`config.mk`:
```
export PLATFORM = ihp-sg13g2
export DESIGN_NAME = pc_sequencer
export DESIGN_NICKNAME = d
export VERILOG_FILES = /design/src/rtl/pc_sequencer.sv
export SDC_FILE = /design/constraint.sdc
export NUM_CORES = 1
export LEC_CHECK = 0
export ABC_AREA = 1
export ABC_CLOCK_PERIOD_IN_PS = 1550
export BUFFER_PORTS_ARGS = -buffer_cell sg13g2_buf_2
export CORE_AREA = 18 18 81 84
export CTS_CLUSTER_DIAMETER = 60
export DETAILED_ROUTE_END_ITERATION = 8
export DIE_AREA = 0 0 99 102
export GPL_TIMING_DRIVEN = 0
export PLACE_DENSITY_LB_ADDON = 0.2
export SYNTH_ARGS = -nofsm -noshare
export SYNTH_HDL_FRONTEND = slang
export SYNTH_SLANG_ARGS = --single-unit
export TNS_END_PERCENT = 100
```
`constraint.sdc`:
```
create_clock -name Clock -period 1.55 [get_ports Clock]
set_input_delay 0.465 -clock Clock [delete_from_list [all_inputs] [get_ports Clock]]
set_output_delay 0.465 -clock Clock [all_outputs]
set_load 0.02 [all_outputs]
```
`src/rtl/pc_sequencer.sv`:
```
// Program-counter sequencer for the fetch path: start/restart on Go, advance on End,
// branch load, stall, and wrap-or-halt when the last program address is consumed.
module pc_sequencer #(
  parameter int unsigned AW   = 8,
  parameter int unsigned LAST = (1 << AW) - 1,
  parameter bit          WRAP = 1'b0
) (
  input  logic          Clock,
  input  logic          Resetn,
  input  logic          Go,
  input  logic [AW-1:0] Start,
  input  logic          End,
  input  logic          BrEn,
  input  logic [AW-1:0] BrTarget,
  input  logic          Stall,
  output logic [AW-1:0] Next,
  output logic          Valid,
  output logic          Halted,
  output logic          Wrapped
);

  localparam int unsigned XW = AW + 1;
  localparam logic [AW-1:0] LAST_A = AW'(LAST);
  // One extra bit keeps the legality compare meaningful when LAST is the top address.
  localparam logic [XW-1:0] LAST_X = XW'(LAST);

  typedef enum logic [1:0] {
    IDLE = 2'd0,
    RUN  = 2'd1,
    HALT = 2'd2
  } state_t;

  state_t        state_q, state_d;
  logic [AW-1:0] next_q, next_d;
  logic [AW-1:0] base_q, base_d;
  logic          valid_q, halted_q, wrapped_q;
  logic          wrapped_d;
  logic          start_ok, target_ok;

  assign start_ok  = ({1'b0, Start} <= LAST_X);
  assign target_ok = ({1'b0, BrTarget} <= LAST_X);

  // Next-state and datapath update; Go takes precedence in every state.
  always_comb begin
    state_d   = state_q;
    next_d    = next_q;
    base_d    = base_q;
    wrapped_d = 1'b0;
    case (state_q)
      IDLE, HALT: begin
        if (Go) begin
          next_d  = Start;
          base_d  = Start;
          state_d = start_ok ? RUN : HALT;
        end
      end
      RUN: begin
        if (Go) begin
          next_d  = Start;
          base_d  = Start;
          state_d = start_ok ? RUN : HALT;
        end else if (!Stall && End) begin
          if (BrEn) begin
            if (target_ok) next_d = BrTarget;
            else           state_d = HALT;
          end else if (next_q < LAST_A) begin
            next_d = next_q + AW'(1);
          end else if (WRAP) begin
            next_d    = base_q;
            wrapped_d = 1'b1;
          end else begin
            state_d = HALT;
          end
        end
      end
      default: state_d = IDLE;
    endcase
  end

  // State register; status flags are registered from the next state.
  always_ff @(posedge Clock or negedge Resetn) begin
    if (!Resetn) begin
      state_q   <= IDLE;
      next_q    <= '0;
      base_q    <= '0;
      valid_q   <= 1'b0;
      halted_q  <= 1'b0;
      wrapped_q <= 1'b0;
    end else begin
      state_q   <= state_d;
      next_q    <= next_d;
      base_q    <= base_d;
      valid_q   <= (state_d == RUN);
      halted_q  <= (state_d == HALT);
      wrapped_q <= wrapped_d;
    end
  end

  assign Next    = next_q;
  assign Valid   = valid_q;
  assign Halted  = halted_q;
  assign Wrapped = wrapped_q;

endmodule
```
==> results of run 1 <==
## worst max-delay path, cell delays in order (launching register included)
cell and delay, ns:
dfrbpq_1 0.26, nand3_1 0.19, nor3_2 0.20, nand4_1 0.18, buf_2 0.13, a21oi_2 0.08, buf_2 0.15, nand2_1 0.08
o21ai_1 0.04
## state kept, by name, summed over array words and instances (netlist names)
register,flops
state_q,1
Next,8
Halted,1
## layout make-up
type / count / share of cell area (%)
buffer: 2 / 0.8899
clock buffer: 3 / 1.669
inverter: 11 / 3.671
multi-input combinational: 74 / 41.05
sequential: 10 / 30.03
tie: 1 / 0.4449
timing repair buffer: 42 / 22.25
## final timing paths
check                          end  slack [ns]  cells past startpoint
min in group asynchronous  Next[3]        0.50                      1
min                        Next[7]        0.34                      2
min reg2reg                Next[7]        0.34                      2
max in group asynchronous  Next[1]        0.74                      2
max reg2reg                Next[2]        0.12                      8
max                        Next[2]        0.12                      8
## Yosys cell counts, drive strengths merged
| cell type | number | share of area (%) |
|---|---|---|
| inv | 11 | 4.8 |
| o21ai | 13 | 9.5 |
| nor2 | 7 | 4.4 |
| tielo | 1 | 0.58 |
| nand2b | 4 | 2.9 |
| a21oi | 13 | 10 |
| nand4 | 1 | 0.88 |
| a22oi | 1 | 0.87 |
| nor2b | 1 | 0.73 |
| nor3 | 4 | 3.5 |
| nand2 | 21 | 13 |
| xor2 | 1 | 1.2 |
| a21o | 1 | 1.0 |
| nand3 | 5 | 3.7 |
| buf | 2 | 1.2 |
| xnor2 | 2 | 2.3 |
| dfrbpq | 10 | 39 |
## per-layer routing
metal / global-route usage [%] / wire [microns]
Metal5: 0 / 0
Metal3: 6.280 / 1298
Metal2: 12.18 / 1804
Metal4: 0 / 104
## logic make-up after synthesis
family | after synthesis
xor gates and xnor gates | 3
buffers and inverters | 13
AOI/OAI and AO/OA | 28
and+or+nand+nor | 43
other | 1
DFF | 10
## what timing repair did
item                       in CTS  in global routing
hold buffers                    0                  0
setup endpoints to repair       0                  8
setup buffers                   0                  6
resized for setup               0                  1
## through the flow
step / hold slack [ns] / cells / instance area (sq um) / total power [mW]
final: 0.3360 / 143 / 1631 / 0.6299
after global routing: 0.3658 / 143 / 1631 / 0.6641
after CTS: 0.3281 / 137 / 1584 / 0.6341
after detailed placement: 0.3085 / 134 / 1557 / 0.5393
after global placement: 0.3102 / 128 / 1513 / 0.5322
after floorplan: 0.3464 / 98 / 1241 / 0.4761
## power breakdown
group	internal [mW]	switching (mW)
combinational	0.0616	0.0790
clock	0.0386	0.0556
sequential	0.375	0.0201
==> run metrics, run 1 <==
DR vias 771; area delta synth->final 31.43%; footprint of the multi-input gates ~670 sq um; Slew HR between 90% and 100%; multiplexer share of the synthesized area 0%; Worst Slack Setup Final about 0.12 ns; Yosys warning count 1; leakage power about 150 nW; Post-Syn Area about 0.0012 sq mm; Hold Fails Final Rpt 0; largest family of logic cells by synthesized area simple AND/OR/NAND/NOR gates; tap cell count 0; Seq/Total Area, Yosys between 30% and 40%; Via density 5.392; ant diodes 0; largest net degree at the start of global routing 9; initial antenna violation count 0; FF/Latch Area 489.9 sq um; fmax 699.6 MHz; # setup viols final 0; Routed Antenna Nets 0; vias in the first global route slightly above 700; H-tree Lvls 1; post-layout util roughly two fifths; Placeable Area ~0.0040 sq mm; synthesized area per cell about 13 sq um; status finished, final reports clean; XOR/XNOR share of the synthesized area 3.509%; Final #Nets 167; Simple-Gate Fraction of Synth Area between 20% and 30%; max-slew violations 0; worst hold path type reg -> reg; Setup crit end kind register; Critical Path Source Next[0]; Syn Inst Count roughly 100; hold wc startpoint Next[7]; Req. time, crit path approximately 1.6 ns; post-place setup slack -0.07107 ns; Synthesized Nets 120; Die ar. ~0.010 sq mm; first-pass detailed-route iteration total 4; GRT Overall Usage 4.464%; FP Rows 17; worst-path fanout max 8; Setup CP Type reg -> reg; CP Data Arrival Time 1.47 ns; Congestion Overflow GR 0; commonest non-fill, non-tap cell in the layout buf_2; unrepaired setup endpoints after global routing no; CP startpoint kind register; TritonCTS Buffers 3; DPL Wire Length between 2 and 3 mm; max_cap viols 0; final worst path period share 92.22%; setup_tns 0 ns; max-fanout violation count 0; worst clock skew approximately 0.0021 ns; DRT Wirelength approximately 3.2 mm; count of cell types in the netlist 21; first-pass GRT wire length ~4.8 mm; CTS tree built; Die W between 90 and 100 microns; Worst-Skew Late Latency between 0.15 and 0.2 ns; I/O pins 33; port bufs 30; Least-Margin Pin Slew about 0.24 ns; Tmin final 1.429 ns; post-synthesis compound-gate area fraction 21.78%; # DRC 0; Longest Clk Path Bufs 2; Root Driver buf_2; PwrDens 386.2 mW/mm^2; clk slew on worst S/H paths roughly 0.060 ns; die height slightly above 100 microns; filler cell count 270; Peak VDD IR around 6.0 mV; wire per inst ~22 microns; r2r startpoint Next[0]; #FFs+latches synth 10; commonest non-fill, non-tap cells in the layout buf_2, nand2_1, o21ai_1; Starting Density 30.95%; routability cong. ~0.48; Starting DRT DRC Count ~60; share of layout cells above drive strength 1 around 28%; CTS sink cnt 10
No activity file was read; power rests on OpenSTA's default activity.
==> run 2: changes to the inputs <==
--- a/config.mk
+++ b/config.mk
@@ -6,7 +6,7 @@
 export NUM_CORES = 1
 export LEC_CHECK = 0
 export ABC_AREA = 1
-export ABC_CLOCK_PERIOD_IN_PS = 1550
+export ABC_CLOCK_PERIOD_IN_PS = 1400
 export BUFFER_PORTS_ARGS = -buffer_cell sg13g2_buf_2
 export CORE_AREA = 18 18 81 84
 export CTS_CLUSTER_DIAMETER = 60
==> constraint.sdc (replaced) <==
create_clock -name Clock -period 1.4 [get_ports Clock]
set_input_delay 0.42 -clock Clock [delete_from_list [all_inputs] [get_ports Clock]]
set_output_delay 0.42 -clock Clock [all_outputs]
set_load 0.02 [all_outputs]
==> run metrics, run 2 (synthesis gave the netlist of run 1 again) <==
routability cong. 0.4753 (unchanged); part of the power in combinational logic 22.3% (about the same); Routed Antenna Nets 0 (unchanged); design area 0.001633 sq mm (+0.11%); setup_tns 0 ns (unchanged); Worst Setup EP Halted; cts-stage hold buffer count 0 (unchanged); GRT Overall Usage 4.516% (+0.052 points); max_cap viols 0 (unchanged); Critical Path Source BrEn; tap cell count 0 (unchanged); Cells after DPL 134 (unchanged); Longest Clk Path Bufs 2 (unchanged); DPL Wire Length 2.629 mm (unchanged); Die W 99 microns (unchanged); Die ar. 0.01010 sq mm (unchanged); clk slew on worst S/H paths 0.06 ns (about the same); commonest non-fill, non-tap cells in the layout buf_2, nand2_1, o21ai_1; I/O pins 33 (unchanged); ant diodes 0 (unchanged); Peak VDD IR 6.639 mV (+11%); Congestion Overflow GR 0 (unchanged); Final #Nets 167 (unchanged); final hold slack 0.3287 ns (-0.007273 ns); Root Driver buf_2; first-pass detailed-route iteration total 4 (unchanged); # setup viols final 0 (unchanged); Placeable Area 0.004010 sq mm (unchanged); Starting Density 30.95% (unchanged); CP Data Arrival Time 1.37 ns (-0.10 ns); area delta synth->final 31.58%; Starting DRT DRC Count 57 (-6.6%); DRT Wirelength 3.241 mm (+1.1%); max FFs per register 8 (unchanged); Critical R2R Capture Halted; share of layout cells above drive strength 1 28.67% (+0.70 points); worst-path fanout max 8 (unchanged); die height 102 microns (unchanged); Worst Slack Setup Final 0.07986 ns (-0.04074 ns); port bufs 30 (unchanged); Tmin final between 1 and 1.5 ns; FP Rows 17 (unchanged); status finished, final reports clean; r2r startpoint Next[0]; Clk pwr share 14.9% (about the same); largest net degree at the start of global routing 9 (unchanged); Hold Fails Final Rpt 0 (unchanged); fmax between 700 and 800 MHz; r2r setup slk 0.08 ns (-0.04 ns); DR vias 759 (-1.6%); P_sw 0.1713 mW (+11%); wire per inst 22.66 microns (+1.1%); worst clock skew 0.001863 ns (-0.0002419 ns); Pint 0.5260 mW (+11%); CTS sink cnt 10 (unchanged); Req. time, crit path 1.45 ns (-0.14 ns); Setup crit end kind register; switch share 24.56% (about the same); Placed Instance Area 0.001557 sq mm (unchanged); # DRC 0 (unchanged); Least-Margin Pin Slew 0.2360 ns (-0.001858 ns); TritonCTS Buffers 3 (unchanged); vias in the first global route 736 (+1.7%); Worst-Skew Late Latency 0.16 ns (about the same); max-slew violations 0 (unchanged); final worst path period share 94.30%; Slew HR 90.59% (about the same); commonest non-fill, non-tap cell in the layout buf_2; leakage power 153.8 nW (-0.20%); initial antenna violation count 0 (unchanged); worst hold path type reg -> reg; first-pass GRT wire length 4.831 mm (+1.4%); max-fanout violation count 0 (unchanged); worst-case reg-to-reg path depth 7 (-1); post-place setup slack -0.1761 ns (-0.1050 ns); Via density 5.308 (-1.6%); post-layout util 40.72% (+0.045 points); PwrDens 427.1 mW/mm^2 (+11%); Setup CP Type in -> reg; H-tree Lvls 1 (unchanged); fin cells 143 (unchanged); sequential cell fraction of total power 62.8% (about the same); CTS tree built; CP startpoint kind primary input; Final Power 0.6975 mW (+11%)
==> run 2: cell count changes in the layout (fill, tap and decap cells not counted) <==
cell and delta:
buf_2 +1, buf_1 -1
==> run 2: power by group through the flow <==
stage | combinational (mW) | sequential, mW | clock (mW)
after global routing | 0.173 | 0.441 | 0.121
after global placement | 0.146 | 0.443 | 0
final | 0.155 | 0.438 | 0.104
after CTS | 0.155 | 0.437 | 0.110
after floorplan | 0.0694 | 0.458 | 0
after detailed placement | 0.153 | 0.444 | 0
==> run 2: area by class of cell <==
cell class | instances | area (sq um)
flip-flops and latches | 10 | 489.9
inverters | 11 | 59.88
clock buffers | 3 | 27.22
repair buffers | 42 | 364.7
multi-input cells | 74 | 669.5
plain buffers | 2 | 14.52
fillers | 271 | 2377
tie cells | 1 | 7.258
==> run 2: worst min path at each step <==
stage | slack, ns | cells past startpoint | startpoint | endpoint
finish | 0.33 | 2 | Next[2] | Next[2]
global route | 0.36 | 2 | Next[2] | Next[2]
CTS | 0.33 | 2 | Next[2] | Next[2]
detailed placement | 0.31 | 2 | Next[2] | Next[2]
global placement | 0.31 | 2 | Next[2] | Next[2]
floorplan | 0.35 | 2 | Next[2] | Next[2]
==> run 2: critical path: stages <==
cell and delay, ns:
buf_1 0.07, buf_1 0.15, nor2_1 0.09, nand4_1 0.14, buf_2 0.12, buf_1 0.09, nor3_1 0.15, a21o_1 0.14
==> run 2: layer usage <==
layer / routed length (microns) / global-route usage [%]
Metal5: 0 / 0
Metal4: 90 / 0
Metal3: 1305 / 6.280
Metal2: 1846 / 12.41
==> run 2: timing repair <==
| item | 4_1_cts | 5_1_grt |
|---|---|---|
| setup endpoints to repair | 9 | 10 |
| setup buffers | 2 | 4 |
| cloned | 0 | 0 |
| gates resized for setup | 0 | 2 |
| pin swaps | 2 | 2 |
==> run 3: changes to the inputs <==
--- a/config.mk
+++ b/config.mk
@@ -12,7 +12,6 @@
 export CTS_CLUSTER_DIAMETER = 60
 export DETAILED_ROUTE_END_ITERATION = 8
 export DIE_AREA = 0 0 99 102
-export GPL_TIMING_DRIVEN = 0
 export PLACE_DENSITY_LB_ADDON = 0.2
 export SYNTH_ARGS = -nofsm -noshare
 export SYNTH_HDL_FRONTEND = slang
==> run metrics, run 3 (synthesis gave the netlist of run 1 again) <==
Tmin final 1.251 ns (-0.06936 ns); DRT Wirelength 3.038 mm (-6.3%); Cell Chain, Critical Path nand3_1 > nor3_2 > nand4_1 > buf_1 > nand2_1 > nand2_2 > nand3_1 > nand2_1; largest net degree at the start of global routing 9 (unchanged); TritonCTS Buffers 3 (unchanged); worst-case reg-to-reg path depth 8 (+1); worst hold path type reg -> reg; Critical Path Max Stage Delay 0.26 ns (+0.11 ns); Starting Density 30.95% (unchanged); share of layout cells above drive strength 1 28.06% (-0.61 points); Die ar. 0.01010 sq mm (unchanged); ant diodes 0 (unchanged); Req. time, crit path 1.45 ns (about the same); Setup crit end kind register; port bufs 31 (+3.3%); CP max-delay cell dfrbpq_1; max FFs per register 8 (unchanged); routed wl Metal4 36 microns (-60%); H-tree Lvls 1 (unchanged); GRT Overall Usage 4.339% (-0.18 points); die height 102 microns (unchanged); Cells after DPL 135 (+0.75%); leakage power 155.7 nW (+1.2%); Peak VDD IR 2.653 mV (-60%); Worst Slack Setup Final 0.1492 ns (+0.06936 ns); Starting DRT DRC Count 41 (-28%); unrepaired setup endpoints after global routing no; vias in the first global route 745 (+1.2%); max-slew violations 0 (unchanged); FP Rows 17 (unchanged); Metal3 wire length 1.231 mm (-5.7%); CP Data Arrival Time 1.30 ns (-0.07 ns); Worst Setup EP Next[6]; first-pass detailed-route iteration total 4 (unchanged); Final #Nets 163 (-2.4%); Slew HR 90.48% (-0.11 points); PwrDens 434.5 mW/mm^2 (+1.7%); status finished, final reports clean; DPL Wire Length 2.530 mm (-3.8%); Critical R2R Capture Next[6]; Die W 99 microns (unchanged); max_cap viols 0 (unchanged); CP startpoint kind register; Longest Clk Path Bufs 2 (unchanged); Hold Fails Final Rpt 0 (unchanged); commonest non-fill, non-tap cells in the layout buf_2, nand2_1, o21ai_1; Worst-Skew Late Latency 0.16 ns (about the same); final worst path period share 89.34% (-5.0 points); post-layout util 39.91% (-0.81 points); worst-path fanout max 7 (-1); initial antenna violation count 0 (unchanged); worst clock skew 0.002059 ns (+0.0001956 ns); Placeable Area 0.004010 sq mm (unchanged); Routed Antenna Nets 0 (unchanged); clk slew on worst S/H paths 0.06 ns (about the same); CTS tree built; Final Power 0.6953 mW (-0.31%); tap cell count 0 (unchanged); post-place setup slack 0.07822 ns (+0.2543 ns); CTS sink cnt 10 (unchanged); Setup CP Type reg -> reg; commonest non-fill, non-tap cell in the layout buf_2; fmax 799.5 MHz (+5.5%); Critical Path Source Next[0]; # setup viols final 0 (unchanged); setup_tns 0 ns (unchanged); Congestion Overflow GR 0 (unchanged); max-fanout violation count 0 (unchanged); Root Driver buf_2; # DRC 0 (unchanged); I/O pins 33 (unchanged); Via density 5.173 (-2.5%); routability cong. 0.4762 (+0.19%); fin cells 139 (-2.8%); first-pass GRT wire length 4.737 mm (-1.9%); wire per inst 21.86 microns (-3.6%); DR vias 719 (-5.3%); Metal2 WL 1.770 mm (-4.1%); r2r startpoint Next[0]; area delta synth->final 28.95%; Least-Margin Pin Slew 0.2387 ns (+0.002703 ns); r2r setup slk 0.15 ns (+0.07 ns)
run 3: changes by cell type in the layout (fill, tap and decap cells not counted), sizes merged:
cell / before / now
buf: 47 / 43
run 3: layout make-up:
type	instances	area, sq um
timing repair buffer	40	346.6
sequential	10	489.9
tie	1	7.258
inverter	11	59.88
clock buffer	3	27.22
fill	271	2410
multi-input combinational	74	669.5
run 3: power by group:
group | internal [mW] | total (mW) | switching (mW)
logic | 0.0668 | 0.152 | 0.0849
clock network | 0.0428 | 0.106 | 0.0627
registers | 0.415 | 0.438 | 0.0229
total | 0.525 | 0.695 | 0.170
run 3: stage by stage:
stage               hold WS (ns)  cell area, sq um
floorplan                 0.3464              1241
global placement          0.3052              1566
detailed placement        0.3126              1566
CTS                       0.3336              1593
global route              0.3697              1600
finish                    0.3355              1600
run 3: critical path, delay by kind of cell, from the launching register on:
family        cells  cell delay (ns)
buf+inv           1             0.13
simple gates      7             0.76
flops             1             0.26
run 3: what timing repair did:
action                     in CTS  in global routing
hold buffers                    0                  0
setup buffers                   0                  1
setup endpoints to repair       0                  2
resized for setup               0                  0
run 3: worst min-delay path by stage:
stage	startpoint	endpoint	slack [ns]	cells after the start
after global routing	Next[2]	Next[2]	0.37	2
after CTS	Next[2]	Next[2]	0.33	2
final	Next[2]	Next[2]	0.34	2
after detailed placement	Next[2]	Next[2]	0.31	2
after global placement	Next[2]	Next[2]	0.31	2
after floorplan	Next[2]	Next[2]	0.35	2
run 3: per-layer routing:
| layer | part of all wire, % | up-vias | GRT usage [%] |
|---|---|---|---|
| Metal1 | - | 418 | - |
| Metal2 | 58 | 292 | 11.52 |
| Metal3 | 41 | 9 | 6.355 |
| Metal4 | 1.2 | 0 | 0 |
| Metal5 | 0 | - | 0 |
